`config.mk`:
```
export PLATFORM = asap7
export DESIGN_NAME = sat_arbiter
export DESIGN_NICKNAME = d
export VERILOG_FILES = /design/src/rtl/sat_pkg.sv /design/src/rtl/sat_arbiter_rr_picker.sv /design/src/rtl/sat_arbiter.sv
export SDC_FILE = /design/constraint.sdc
export NUM_CORES = 1
export LEC_CHECK = 0
export BUFFER_PORTS_ARGS = -buffer_cell BUFx2_ASAP7_75t_R
export CAP_MARGIN = 25
export CORE_MARGIN = 1
export CORE_UTILIZATION = 50
export CORNER = TC
export CTS_CLUSTER_SIZE = 10
export DETAILED_ROUTE_END_ITERATION = 8
export HOLD_SLACK_MARGIN = 6.0
export PLACE_DENSITY = 0.73
export SETUP_SLACK_MARGIN = 10.0
export SLEW_MARGIN = 20
export SYNTH_ARGS = -nofsm -noshare
export SYNTH_HDL_FRONTEND = slang
export SYNTH_SLANG_ARGS = --single-unit
export TNS_END_PERCENT = 1
```
`constraint.sdc`:
```
# times in ps, capacitances in fF
create_clock -name clk -period 492 [get_ports clk]
set_input_delay 24.6 -clock clk [delete_from_list [all_inputs] [get_ports clk]]
set_output_delay 24.6 -clock clk [all_outputs]
set_load 3 [all_outputs]
```
`src/rtl/sat_pkg.sv`:
```
// Shared saturation helpers: clip flag encoding and a width-generic clamp.
package sat_pkg;

  localparam logic [1:0] CLIP_NONE = 2'b00;
  localparam logic [1:0] CLIP_MIN  = 2'b01;
  localparam logic [1:0] CLIP_MAX  = 2'b10;

  // Widest sample any narrowing stage may hand to saturate()
  localparam int SAT_MAXW = 64;

  typedef struct packed {
    logic [SAT_MAXW-1:0] data;  // result in bits [osz-1:0], upper bits zero
    logic [1:0]          clip;  // CLIP_NONE / CLIP_MIN / CLIP_MAX
  } sat_res_t;

  // Clamp the signed isz-bit value in x[isz-1:0] to osz bits (osz < isz).
  // Bits of x above isz-1 are ignored. Loops compare against the constant
  // widths so the function elaborates to plain wiring for fixed isz/osz.
  function automatic sat_res_t saturate(input logic [SAT_MAXW-1:0] x,
                                        input int isz, input int osz);
    sat_res_t res;
    logic     sign_bit;
    logic     any_one;
    logic     all_one;
    sign_bit = 1'b0;
    any_one  = 1'b0;
    all_one  = 1'b1;
    for (int b = 0; b < SAT_MAXW; b++) begin
      if (b == isz - 1) sign_bit = x[b];
      if (b >= osz - 1 && b <= isz - 2) begin
        any_one = any_one | x[b];
        all_one = all_one & x[b];
      end
    end
    res.data = '0;
    res.clip = CLIP_NONE;
    if (!sign_bit && any_one) begin
      res.clip = CLIP_MAX;
      for (int b = 0; b < SAT_MAXW; b++)
        if (b < osz - 1) res.data[b] = 1'b1;
    end else if (sign_bit && !all_one) begin
      res.clip = CLIP_MIN;
      for (int b = 0; b < SAT_MAXW; b++)
        if (b == osz - 1) res.data[b] = 1'b1;
    end else begin
      for (int b = 0; b < SAT_MAXW; b++)
        if (b < osz) res.data[b] = x[b];
    end
    return res;
  endfunction

endpackage

```
`src/rtl/sat_arbiter_rr_picker.sv`:
```
// Combinational round-robin picker: first requester at or after ptr, wrapping.
module rr_picker #(
  parameter int NCH = 4,
  parameter int CHW = $clog2(NCH)
) (
  input  logic [NCH-1:0] req,
  input  logic [CHW-1:0] ptr,
  output logic           gnt_valid,
  output logic [CHW-1:0] gnt_idx
);

  logic [2*NCH-1:0] req_dbl;
  logic [NCH-1:0]   req_rot;
  logic [CHW-1:0]   cand_idx [NCH];

  // Rotate requests so bit k means "channel ptr+k"
  assign req_dbl = {req, req};
  assign req_rot = NCH'(req_dbl >> ptr);

  // Absolute channel number for each rotated position, modulo NCH
  for (genvar gi = 0; gi < NCH; gi++) begin : g_cand
    logic [CHW:0] sum;
    assign sum = {1'b0, ptr} + (CHW+1)'(gi);
    assign cand_idx[gi] = (sum >= (CHW+1)'(NCH)) ? CHW'(sum - (CHW+1)'(NCH))
                                                  : sum[CHW-1:0];
  end

  // Lowest rotated position wins; scan downward so it is assigned last
  always_comb begin
    gnt_valid = 1'b0;
    gnt_idx   = '0;
    for (int k = NCH - 1; k >= 0; k--) begin
      if (req_rot[k]) begin
        gnt_valid = 1'b1;
        gnt_idx   = cand_idx[k];
      end
    end
  end

endmodule

```
`src/rtl/sat_arbiter.sv`:
```
// Round-robin share of one saturation stage among NCH channels, with a
// registered tagged output stage and per-channel saturating clip counters.
module sat_arbiter
  import sat_pkg::*;
#(
  parameter  int NCH  = 4,
  parameter  int ISZ  = 17,
  parameter  int OSZ  = 12,
  parameter  int CNTW = 16,
  localparam int CHW  = $clog2(NCH)
) (
  input  logic               clk,
  input  logic               reset,
  input  logic [NCH*ISZ-1:0] in_data,
  input  logic [NCH-1:0]     in_valid,
  output logic [NCH-1:0]     in_ready,
  output logic [OSZ-1:0]     out_data,
  output logic [CHW-1:0]     out_chan,
  output logic [1:0]         out_clip,
  output logic               out_valid,
  input  logic               out_ready,
  input  logic [CHW-1:0]     cnt_sel,
  input  logic               cnt_clr,
  output logic [CNTW-1:0]    clip_cnt
);

  logic [OSZ-1:0]  out_data_reg;
  logic [CHW-1:0]  out_chan_reg;
  logic [1:0]      out_clip_reg;
  logic            out_valid_reg;
  logic [CHW-1:0]  ptr_reg;
  logic [CHW-1:0]  ptr_next;
  logic            advance;
  logic            accept;
  logic            gnt_valid;
  logic [CHW-1:0]  gnt_idx;
  logic [ISZ-1:0]  ch_sample [NCH];
  logic [ISZ-1:0]  gnt_sample;
  sat_res_t        sat_res;
  logic            sat_clipped;
  logic [CNTW-1:0] cnt_arr [NCH];
  logic            unused_sat_bits;

  assign out_data  = out_data_reg;
  assign out_chan  = out_chan_reg;
  assign out_clip  = out_clip_reg;
  assign out_valid = out_valid_reg;

  // Output stage can take a new sample when empty or being drained
  assign advance = ~out_valid_reg | out_ready;

  rr_picker #(.NCH(NCH), .CHW(CHW)) u_picker (
    .req       (in_valid),
    .ptr       (ptr_reg),
    .gnt_valid (gnt_valid),
    .gnt_idx   (gnt_idx)
  );

  // Gating with reset keeps every in_ready low while reset is held
  assign accept = advance & gnt_valid & reset;

  for (genvar gi = 0; gi < NCH; gi++) begin : g_chan
    assign ch_sample[gi] = in_data[gi*ISZ +: ISZ];
    assign in_ready[gi]  = accept & (gnt_idx == CHW'(gi));
  end

  assign gnt_sample      = ch_sample[gnt_idx];
  assign sat_res         = saturate(SAT_MAXW'(gnt_sample), ISZ, OSZ);
  assign sat_clipped     = (sat_res.clip != CLIP_NONE);
  assign unused_sat_bits = ^sat_res.data[SAT_MAXW-1:OSZ];

  // Next search starts just after the channel granted this cycle
  assign ptr_next = (gnt_idx == CHW'(NCH - 1)) ? '0 : gnt_idx + 1'b1;

  // Output register stage and RR pointer: load on accept, empty on idle, hold on stall
  always_ff @(posedge clk or negedge reset) begin
    if (!reset) begin
      out_data_reg  <= '0;
      out_chan_reg  <= '0;
      out_clip_reg  <= CLIP_NONE;
      out_valid_reg <= 1'b0;
      ptr_reg       <= '0;
    end else if (accept) begin
      out_data_reg  <= sat_res.data[OSZ-1:0];
      out_chan_reg  <= gnt_idx;
      out_clip_reg  <= sat_res.clip;
      out_valid_reg <= 1'b1;
      ptr_reg       <= ptr_next;
    end else if (advance) begin
      out_valid_reg <= 1'b0;
    end
  end

  for (genvar gi = 0; gi < NCH; gi++) begin : g_cnt
    logic [CNTW-1:0] cnt_reg;
    logic            inc_hit;
    logic            clr_hit;
    assign inc_hit     = accept & sat_clipped & (gnt_idx == CHW'(gi));
    assign clr_hit     = cnt_clr & (cnt_sel == CHW'(gi));
    assign cnt_arr[gi] = cnt_reg;

    // Saturating clip counter; a clear in the same cycle as a clip leaves 1
    always_ff @(posedge clk or negedge reset) begin
      if (!reset) begin
        cnt_reg <= '0;
      end else if (clr_hit) begin
        cnt_reg <= inc_hit ? CNTW'(1) : '0;
      end else if (inc_hit && (cnt_reg != '1)) begin
        cnt_reg <= cnt_reg + 1'b1;
      end
    end
  end

  // Present the selected channel's counter
  always_comb begin
    clip_cnt = '0;
    for (int i = 0; i < NCH; i++)
      if (cnt_sel == CHW'(i)) clip_cnt = cnt_arr[i];
  end

endmodule

```
==> impl_summary.log, run 1 <==
[metrics] run status: finished, final reports clean
[metrics] adder and majority cell fraction of the synthesized area: 0
[metrics] combinational family with the most area after synthesis: compound AO/OA/AOI/OAI gates
[metrics] number of nets in the layout: 989
[metrics] most numerous cell types in the synthesized netlist: INVx1, DFFASRHQNx1, AO21x1, NAND2x1, OA211x2
[metrics] # H-tree levels: 3
[metrics] dominant cell type by area after synthesis: DFFASRHQNx1
[metrics] total core area: 178 µm²
[metrics] top-count cell post-synth: INVx1
[metrics] via count of the first global-routing pass: 6,868
[metrics] WL per Instance: 2.12 µm
[metrics] overall die height: 15.5 µm
[metrics] area growth from synthesis to final layout: 18.2%
[metrics] number of flip-flops under the largest register name: 64
[metrics] switching share of power: 0.416
[metrics] Combinational Power Share: 0.541
[metrics] detailed placer's ending HPWL: 1620 µm
[metrics] beginning of the worst register-to-register path: ptr_reg[1]
[metrics] vias per cell: 7.56
[metrics] total routed wirelength: 2150 µm
[metrics] Power Dens Cells: 6630 nW/µm²
[metrics] classification of the worst-slack hold path: input port to asynchronous set/reset pin
[metrics] Place WS: -0.730 ps
[metrics] area share of and/or/nand/nor cells after synthesis: 0.269
[metrics] initial detailed-routing violation count: 202
[metrics] static leakage: 0.0803 µW
[metrics] number of hold violations in the final report: 0
[metrics] type of element launching the critical path: register
[metrics] # clock sinks: 83
[metrics] Cell Count Post-Placement: 984
[metrics] type of the worst setup path: register to register
[metrics] post-synth design cell area: 91.5 µm²
[metrics] Netlist cell types: 37
[metrics] max-cap violations: 0
[metrics] register bit count reported by yosys: 83
[metrics] slew at the pin closest to its max-slew limit: 217 ps
[metrics] number of input and output port buffers inserted: 114
[metrics] worst setup path startpoint: ptr_reg[1]
[metrics] worst relative slew slack: 0.320
[metrics] xor and xnor fraction of the mapped netlist area: 0.00175
[metrics] clock group share of total power: 0.179
[metrics] Data arrival, critical path: 529 ps
[metrics] internal power summed over all cells: 419 µW
[metrics] RSZ-0062 raised after global routing: yes
[metrics] upper clock frequency limit: 2.08 GHz
[metrics] worst endpoint required time: 540 ps
[metrics] area share of the largest cell type after synthesis: 0.344
[metrics] Syn Area/Cell: 0.128 µm²
[metrics] number of nets with antenna violations after detailed routing: 0
[metrics] number of vias after detailed routing: 7,656
[metrics] final worst path period share: 0.978
[metrics] IR drop worst, VDD: 2010 µV
[metrics] fraction of final layout cells with drive strength greater than 1: 0.342
[metrics] number of max-slew violations in the final report: 0
[metrics] Worst Slack Setup Final: 10.7 ps
[metrics] first-pass GRT wire length: 3350 µm
[metrics] Die Wd: 15.5 µm
[metrics] minimum clock period: 481 ps
[metrics] Post-Synthesis Cells: 712
[metrics] summed negative setup slack over all endpoints: 0 ps
[metrics] Setup violations, final: 0
[metrics] root buffer selected by CTS: BUFx4
[metrics] most instantiated flip-flop cell in the synthesis netlist: DFFASRHQNx1
[metrics] TritonCTS clock tree: built
[metrics] count of antenna diodes in the layout: 0
[metrics] final setup skew: 5.46 ps
[metrics] clock-pin slew on the worst setup and hold paths: 26 ps
[metrics] Hold WS: 7.93 ps
[metrics] first drt pass iteration count: 4
[metrics] Seq/Total Area, Yosys: 0.344
[metrics] GRT overflow: 0
[metrics] full die area: 241 µm²
[metrics] category of the worst setup path capture point: register
[metrics] Sequential Power Share: 0.280
[metrics] initial core utilization: 0.514
[metrics] total net switching power: 298 µW
[metrics] Synth area leaders: DFFASRHQNx1, OA211x2, AO21x1, NAND2x1, INVx1
[metrics] clock buffer count from CTS: 9
[metrics] biggest fanout along the worst timing path: 31
[metrics] Rows: 49
[metrics] fraction of the mapped netlist area in compound gates: 0.296
[metrics] # IOs: 115
[metrics] gp weighted congestion: 0.588
[metrics] maximum number of pins on one net before global-route repair: 84
[metrics] overall track demand over capacity in global routing: 0.105
[metrics] Layout Cells excl Fill: 1,013
[metrics] share of synthesized flip-flops with an asynchronous set or reset: 1.00
[metrics] number of DRC violations after detailed routing: 0
[metrics] maximum buffer depth of the clock tree: 2
[metrics] Skew-Pair Late Insertion Delay: 66 ps
[metrics] total number of yosys warnings: 1
final timing paths:
check,endpoint,cells after the start,slack (ps)
worst max-delay path,g_cnt[1].cnt_reg[14],12,11
worst min-delay path,g_cnt[1].cnt_reg[2],4,8
worst max register to register,g_cnt[1].cnt_reg[14],12,11
worst min register to register,out_chan[0],1,58
max in group asynchronous,out_data[3],4,408
min in group clk,g_cnt[0].cnt_reg[2],3,14
final cells by class:
cell class / instances / area (µm²)
Fill cell: 948 / 69.7
Tap cell: 98 / 2.86
Clock buffer: 14 / 1.62
Sequential cell: 83 / 31.5
Inverter: 90 / 3.94
Tie cell: 83 / 3.63
Multi-Input combinational cell: 489 / 51.9
Clock inverter: 1 / 0.0729
Timing Repair Buffer: 155 / 12.7
cell usage in the layout, fill, tap and decap left out, types with 26 or more instances in the layout:
master and n:
DFFASRHQNx1 83, OR3x1 39, OA21x2 26, OA211x2 50, INVx1 90, AND2x2 27
NAND2x1 59, AND3x1 26, BUFx2 121, TIEHIx1 83, OAI21x1 30, AO21x1 62
routing by layer:
| layer | GRT usage | wire length [µm] |
|---|---|---|
| M2 | 0.247 | 802 |
| M3 | 0.205 | 1050 |
| M4 | 0.0401 | 259 |
| M5 | 0.0218 | 37 |
| M6 | 0 | 1 |
| M7 | 0 | 0 |
power groups by stage:
stage | registers, µW | clock network [µW] | logic, µW
after global routing | 203 | 132 | 406
final | 201 | 128 | 388
after CTS | 201 | 127 | 373
after floorplan | 206 | 0 | 295
after global placement | 204 | 0 | 364
after detailed placement | 205 | 0 | 369
worst max-delay path: stages (launching register included):
cell and delay, ps:
DFFASRHQNx1 82, AND3x1 33, AOI221x1 20, NAND3x1 43, BUFx10 33, BUFx4f 23
AO211x2 31, NAND2x1 12, OR5x2 65, NAND2x2 30, BUFx12f 30, OR5x1 27
OA211x2 26
per-stage QoR:
stage          utilization  total power, µW  area (µm²)
4_1_cts              0.601              701         107
6_report             0.608              717         108
2_1_floorplan            -              501        95.1
5_1_grt              0.608              741         108
3_5_place_dp         0.589              574         105
3_3_place_gp         0.589              568         105
repair_timing:
action | CTS | global route
endpoints found under the hold margin | 68 | 6
hold buffers | 4 | 1
gates cloned | 0 | 3
endpoints found under the setup margin | 23 | 41
gates resized for setup | 2 | 11
pin swaps | 1 | 6
setup buffers | 1 | 5
kinds of logic (layout without fill, tap and decap cells):
family	after synthesis	count (layout)
other	1	83
and+or+nand+nor	262	262
AOI/OAI and AO/OA	226	226
buffers and inverters	139	260
xor gates and xnor gates	1	1
DFF	83	83
No activity file was read; power rests on OpenSTA's default activity.
==> inputs of run 2 (changes only) <==
Settings changed: BUFFER_PORTS_ARGS -buffer_cell BUFx2_ASAP7_75t_R to -buffer_cell BUFx3_ASAP7_75t_R.
==> run 2 against run 1 <==
Design area increased by 1.3%. Non-clock buffer count unchanged. Combinational power is 3% higher. Cell count about the same. Critical endpoint is now g_cnt[0].cnt_reg[12]. Highest routed layer is now M5.
==> impl_summary.log, run 2 (same netlist as run 1, synthesis figures left out) <==
[metrics] run status: finished, final reports clean
[metrics] endpoint of the most critical register-to-register path: g_cnt[0].cnt_reg[12]
[metrics] type of element launching the critical path: register
[metrics] classification of the worst-slack hold path: input port to register
[metrics] M3 Resource Use GR: 0.210
[metrics] M2 global-route usage: 0.249
[metrics] global-route track usage on M4: 0.0429
[metrics] maximum buffer depth of the clock tree: 2
[metrics] IR drop worst, VDD: 1840 µV
[metrics] overall track demand over capacity in global routing: 0.107
[metrics] total routed wirelength: 2130 µm
[metrics] most common library cell in the layout ignoring fill and taps: BUFx3
[metrics] gp weighted congestion: 0.586
[metrics] number of flip-flops under the largest register name: 64
[metrics] number of max-slew violations in the final report: 0
[metrics] commonest non-fill, non-tap cells in the layout: BUFx3, INVx1, DFFASRHQNx1, TIEHIx1, AO21x1
[metrics] # clock sinks: 83
[metrics] final setup skew: 4.57 ps
[metrics] TritonCTS clock tree: built
[metrics] Slowest Stage Delay on Critical Path: 83 ps
[metrics] first-pass GRT wire length: 3420 µm
[metrics] number of vias after detailed routing: 7,545
[metrics] root buffer selected by CTS: BUFx4
[metrics] area growth from synthesis to final layout: 19.7%
[metrics] RSZ-0062 raised after global routing: yes
[metrics] number of input and output port buffers inserted: 114
[metrics] detailed placer's ending HPWL: 1640 µm
[metrics] gate family responsible for the most delay along the worst path: simple AND/OR/NAND/NOR gates
[metrics] count of antenna diodes in the layout: 0
[metrics] max-cap violations: 0
[metrics] number of cells on the worst hold path: 5
[metrics] R2R cell count: 12
[metrics] busiest layer in global routing: M2
[metrics] number of nets in the layout: 989
[metrics] critical path buffer and inverter count: 4
[metrics] overall power consumption: 724 µW
[metrics] most prevalent standard cell on the critical path: BUFx3
[metrics] category of the worst setup path capture point: register
[metrics] type of the worst setup path: register to register
[metrics] total core area: 178 µm²
[metrics] # IOs: 115
[metrics] number of nets with antenna violations after detailed routing: 0
[metrics] Data arrival, critical path: 529 ps
[metrics] final worst path period share: 0.977
[metrics] Skew-Pair Late Insertion Delay: 66 ps
[metrics] GRT overflow: 0
[metrics] summed negative setup slack over all endpoints: 0 ps
[metrics] vias per cell: 7.44
[metrics] hold path startpoint: in_data[51]
[metrics] Rows: 49
[metrics] critical path cell sequence: BUFx3, AOI221x1, BUFx3, BUFx6f, AND4x1, AO211x2, NAND2x1, OR5x2, NAND2x2, BUFx10, OR5x1, AND3x2
[metrics] number of DRC violations after detailed routing: 0
[metrics] via count of the first global-routing pass: 6,929
[metrics] minimum clock period: 480 ps
[metrics] clock buffer count from CTS: 9
[metrics] Die Wd: 15.5 µm
[metrics] beginning of the worst register-to-register path: ptr_reg[1]
[metrics] WL per Instance: 2.10 µm
[metrics] slew at the pin closest to its max-slew limit: 152 ps
[metrics] first drt pass iteration count: 4
[metrics] initial core utilization: 0.514
[metrics] Power Dens Cells: 6610 nW/µm²
[metrics] overall die height: 15.5 µm
[metrics] upper clock frequency limit: 2.08 GHz
[metrics] internal reg-to-reg setup slack: 12 ps
[metrics] biggest fanout along the worst timing path: 33
[metrics] fraction of final layout cells with drive strength greater than 1: 0.343
[metrics] maximum number of pins on one net before global-route repair: 84
[metrics] number of hold violations in the final report: 0
[metrics] clock-pin slew on the worst setup and hold paths: 28 ps
[metrics] static leakage: 0.0835 µW
[metrics] worst endpoint required time: 541 ps
[metrics] initial detailed-routing violation count: 279
[metrics] terminating pin of the worst hold path: out_data[0]
[metrics] critical-path cell with the highest stage delay: DFFASRHQNx1
[metrics] worst relative slew slack: 0.525
[metrics] # H-tree levels: 3
[metrics] Setup violations, final: 0
[metrics] Hold WS: 11.9 ps
[metrics] full die area: 241 µm²
==> run 2: worst min-delay path: cells and delay by family <==
family | cells | cell delay (ps)
AOI/OAI and AO/OA | 3 | 52
buffers and inverters | 2 | 20
==> run 2: worst max path at each step <==
stage	start	end	slack (ps)	depth (start not counted)
detailed placement	ptr_reg[1]	g_cnt[0].cnt_reg[12]	12	11
CTS	ptr_reg[1]	g_cnt[0].cnt_reg[12]	7	11
floorplan	ptr_reg[1]	g_cnt[0].cnt_reg[12]	32	11
finish	ptr_reg[1]	g_cnt[0].cnt_reg[12]	12	12
global route	ptr_reg[1]	g_cnt[0].cnt_reg[12]	3	12
global placement	g_cnt[0].cnt_reg[2]	g_cnt[0].cnt_reg[6]	24	9
==> run 2: routing by layer <==
metal	routed length (µm)	part of all wire	vias to the layer above
M4	281	0.13	42
M3	1040	0.49	541
M7	0	0	-
M1	-	-	2887
M2	778	0.36	4075
M6	0	0	0
M5	36	0.017	0
==> run 2: repair_timing <==
action | in CTS | in global routing
endpoints found under the hold margin | 87 | 4
hold buffers | 5 | 1
setup endpoints to repair | 5 | 39
gates cloned | 0 | 1
setup buffers | 0 | 6
gates resized for setup | 1 | 8
pin swaps | 0 | 2
==> run 2: power breakdown <==
group / internal, µW / switching, µW / leakage (µW) / total [µW]
Clock: 48.5 / 77.2 / 0.00210 / 126
Sequential: 180 / 20.3 / 0.0125 / 200
Combinational: 189 / 209 / 0.0690 / 398
==> run 2: layout make-up <==
cell class                 instances  area [µm²]
timing repair buffer             155        14.0
inverter                          90        3.94
tap                               98        2.86
sequential                        83        31.5
fill                             958        68.4
clock inverter                     6       0.583
tie                               83        3.63
multi-input combinational        489        51.9
clock buffer                      10        1.12
==> run 2: metrics by stage <==
| stage | cell area (µm²) | std cells | utilization | setup WS (ps) |
|---|---|---|---|---|
| after detailed placement | 106 | 985 | 0.599 | 12.1 |
| after floorplan | 95.1 | 794 | - | 31.9 |
| final | 110 | 1014 | 0.616 | 11.5 |
| after global placement | 106 | 985 | 0.599 | 24.4 |
| after CTS | 109 | 1006 | 0.610 | 7.27 |
| after global routing | 110 | 1014 | 0.616 | 3.32 |
==> inputs of run 3 (changes only) <==
Settings changed: PLACE_DENSITY 0.73 to unset, PLACE_DENSITY_LB_ADDON set to 0.25, SKIP_LAST_GASP set to 1.
==> run 3 against run 2 <==
Via count up 1.2%. Sequential share of layout area down 0.12 points. Largest power group unchanged. Highest routed layer unchanged. Setup slack lost 2.2 ps. Critical path type unchanged. Non-clock buffer count rose by 2. Die area is the same. Design area increased by 0.43%.
==> impl_summary.log, run 3 (same netlist as run 1, synthesis figures left out) <==
[metrics] most common library cell in the layout ignoring fill and taps: BUFx3
[metrics] number of flip-flops under the largest register name: 64
[metrics] total routed wirelength: 2170 µm
[metrics] Rows: 49
[metrics] Placed Instance Area: 106 µm²
[metrics] full die area: 241 µm²
[metrics] worst endpoint required time: 539 ps
[metrics] number of max-slew violations in the final report: 0
[metrics] detailed placer's ending HPWL: 1640 µm
[metrics] root buffer selected by CTS: BUFx4
[metrics] clock-pin slew on the worst setup and hold paths: 26 ps
[metrics] beginning of the worst register-to-register path: ptr_reg[1]
[metrics] first-pass GRT wire length: 3400 µm
[metrics] number of DRC violations after detailed routing: 0
[metrics] number of vias after detailed routing: 7,632
[metrics] final setup skew: 5.00 ps
[metrics] biggest fanout along the worst timing path: 14
[metrics] summed negative setup slack over all endpoints: 0 ps
[metrics] Skew-Pair Late Insertion Delay: 65 ps
[metrics] worst relative slew slack: 0.334
[metrics] final core occ: 0.618
[metrics] maximum number of pins on one net before global-route repair: 84
[metrics] worst setup path startpoint: ptr_reg[1]
[metrics] Power Dens Cells: 6690 nW/µm²
[metrics] TritonCTS clock tree: built
[metrics] initial core utilization: 0.514
[metrics] Cell Count Post-Placement: 981
[metrics] type of the worst setup path: register to register
[metrics] hold path startpoint: cnt_clr
[metrics] number of input and output port buffers inserted: 114
[metrics] terminating pin of the worst hold path: g_cnt[0].cnt_reg[15]
[metrics] gp weighted congestion: 0.584
[metrics] Layout Cells excl Fill: 1,015
[metrics] first drt pass iteration count: 4
[metrics] upper clock frequency limit: 2.07 GHz
[metrics] overall track demand over capacity in global routing: 0.106
[metrics] multi-input gate area in the final layout: 51.9 µm²
[metrics] number of cells on the worst hold path: 3
[metrics] WL per Instance: 2.14 µm
[metrics] final worst path period share: 0.981
[metrics] initial detailed-routing violation count: 273
[metrics] # H-tree levels: 3
[metrics] maximum buffer depth of the clock tree: 2
[metrics] # clock sinks: 83
[metrics] type of element launching the critical path: register
[metrics] internal reg-to-reg setup slack: 9 ps
[metrics] static leakage: 0.0847 µW
[metrics] run status: finished, final reports clean
[metrics] endpoint of the most critical register-to-register path: g_cnt[1].cnt_reg[14]
[metrics] area growth from synthesis to final layout: 20.3%
[metrics] RSZ-0062 raised after global routing: yes
[metrics] Setup violations, final: 0
[metrics] count of fill cells added during filler insertion: 933
[metrics] slew at the pin closest to its max-slew limit: 213 ps
[metrics] clock buffer count from CTS: 9
[metrics] number of hold violations in the final report: 0
[metrics] Die Wd: 15.5 µm
[metrics] minimum clock period: 483 ps
[metrics] commonest non-fill, non-tap cells in the layout: BUFx3, INVx1, DFFASRHQNx1, TIEHIx1, AO21x1
[metrics] R2R cell count: 11
[metrics] IR drop worst, VDD: 1890 µV
[metrics] Sequential Area: 31.5 µm²
[metrics] fraction of final layout cells with drive strength greater than 1: 0.345
[metrics] via count of the first global-routing pass: 7,026
[metrics] post-route design area: 110 µm²
[metrics] max-cap violations: 0
[metrics] overall die height: 15.5 µm
[metrics] GRT overflow: 0
[metrics] number of nets in the layout: 991
[metrics] number of nets with antenna violations after detailed routing: 0
[metrics] count of antenna diodes in the layout: 0
[metrics] classification of the worst-slack hold path: input port to register
[metrics] vias per cell: 7.52
[metrics] category of the worst setup path capture point: register
[metrics] total core area: 178 µm²
[metrics] # IOs: 115
[metrics] Data arrival, critical path: 529 ps
==> run 3: changes by cell type in the layout (fill, tap and decap cells not counted), sizes merged <==
cell  change
BUF       +6
INV       -5
==> run 3: metal layers <==
layer | wire (µm) | vias up | track usage
M1 | - | 2890 | -
M7 | 0 | - | 0
M6 | 0 | 0 | 0
M4 | 277 | 47 | 0.0424
M5 | 46 | 0 | 0.0258
M3 | 1070 | 573 | 0.210
M2 | 776 | 4122 | 0.241
==> run 3: timing repair <==
action / in CTS / in global routing
gates resized for setup: 1 / 12
gates cloned: 0 / 4
setup endpoints to repair: 31 / 54
hold endpoints to repair: 85 / 15
pin swaps: 1 / 3
setup buffers: 1 / 9
hold buffers: 4 / 1
==> run 3: worst max-delay path by stage <==
stage	slack, ps	end	cells after the start
after global placement	15	g_cnt[1].cnt_reg[14]	11
after floorplan	32	g_cnt[0].cnt_reg[12]	11
after CTS	1	g_cnt[0].cnt_reg[12]	10
final	9	g_cnt[1].cnt_reg[14]	11
after global routing	0.3	g_cnt[2].cnt_reg[14]	12
after detailed placement	2	g_cnt[1].cnt_reg[14]	11
==> run 3: stage by stage <==
| step | power (µW) | setup slack (ps) | hold WS (ps) |
|---|---|---|---|
| 5_1_grt | 764 | 0.338 | 6.04 |
| 4_1_cts | 713 | 1.38 | 6.05 |
| 2_1_floorplan | 501 | 31.9 | 3.44 |
| 6_report | 736 | 9.29 | 9.08 |
| 3_3_place_gp | 580 | 15.1 | 54.1 |
| 3_5_place_dp | 588 | 1.57 | 55.7 |
==> run 3: final cells by class <==
| class | instances | share of cell area |
|---|---|---|
| Sequential cell | 83 | 0.286 |
| Inverter | 90 | 0.0359 |
| Tie cell | 83 | 0.0330 |
| Timing Repair Buffer | 157 | 0.132 |
| Tap cell | 98 | 0.0260 |
| Clock buffer | 14 | 0.0147 |
| Multi-Input combinational cell | 489 | 0.472 |
| Clock inverter | 1 | 0.000663 |
==> run 3: where the power goes <==
part	switching [µW]	leakage, µW	total [µW]	internal [µW]
Combinational	213	0.0701	409	195
Clock	66.1	0.00207	126	59.7
Sequential	21.3	0.0125	201	180
==> run 3: critical path, stage by stage, from the launching register on <==
cell	delay (ps)
DFFASRHQNx1	83
AND2x2	34
AO21x1	26
AOI221x1	42
BUFx3	32
AOI211x1	10
OR4x1	44
OR5x2	69
NAND2x2	36
BUFx12f	29
OR5x1	24
OA211x2	27
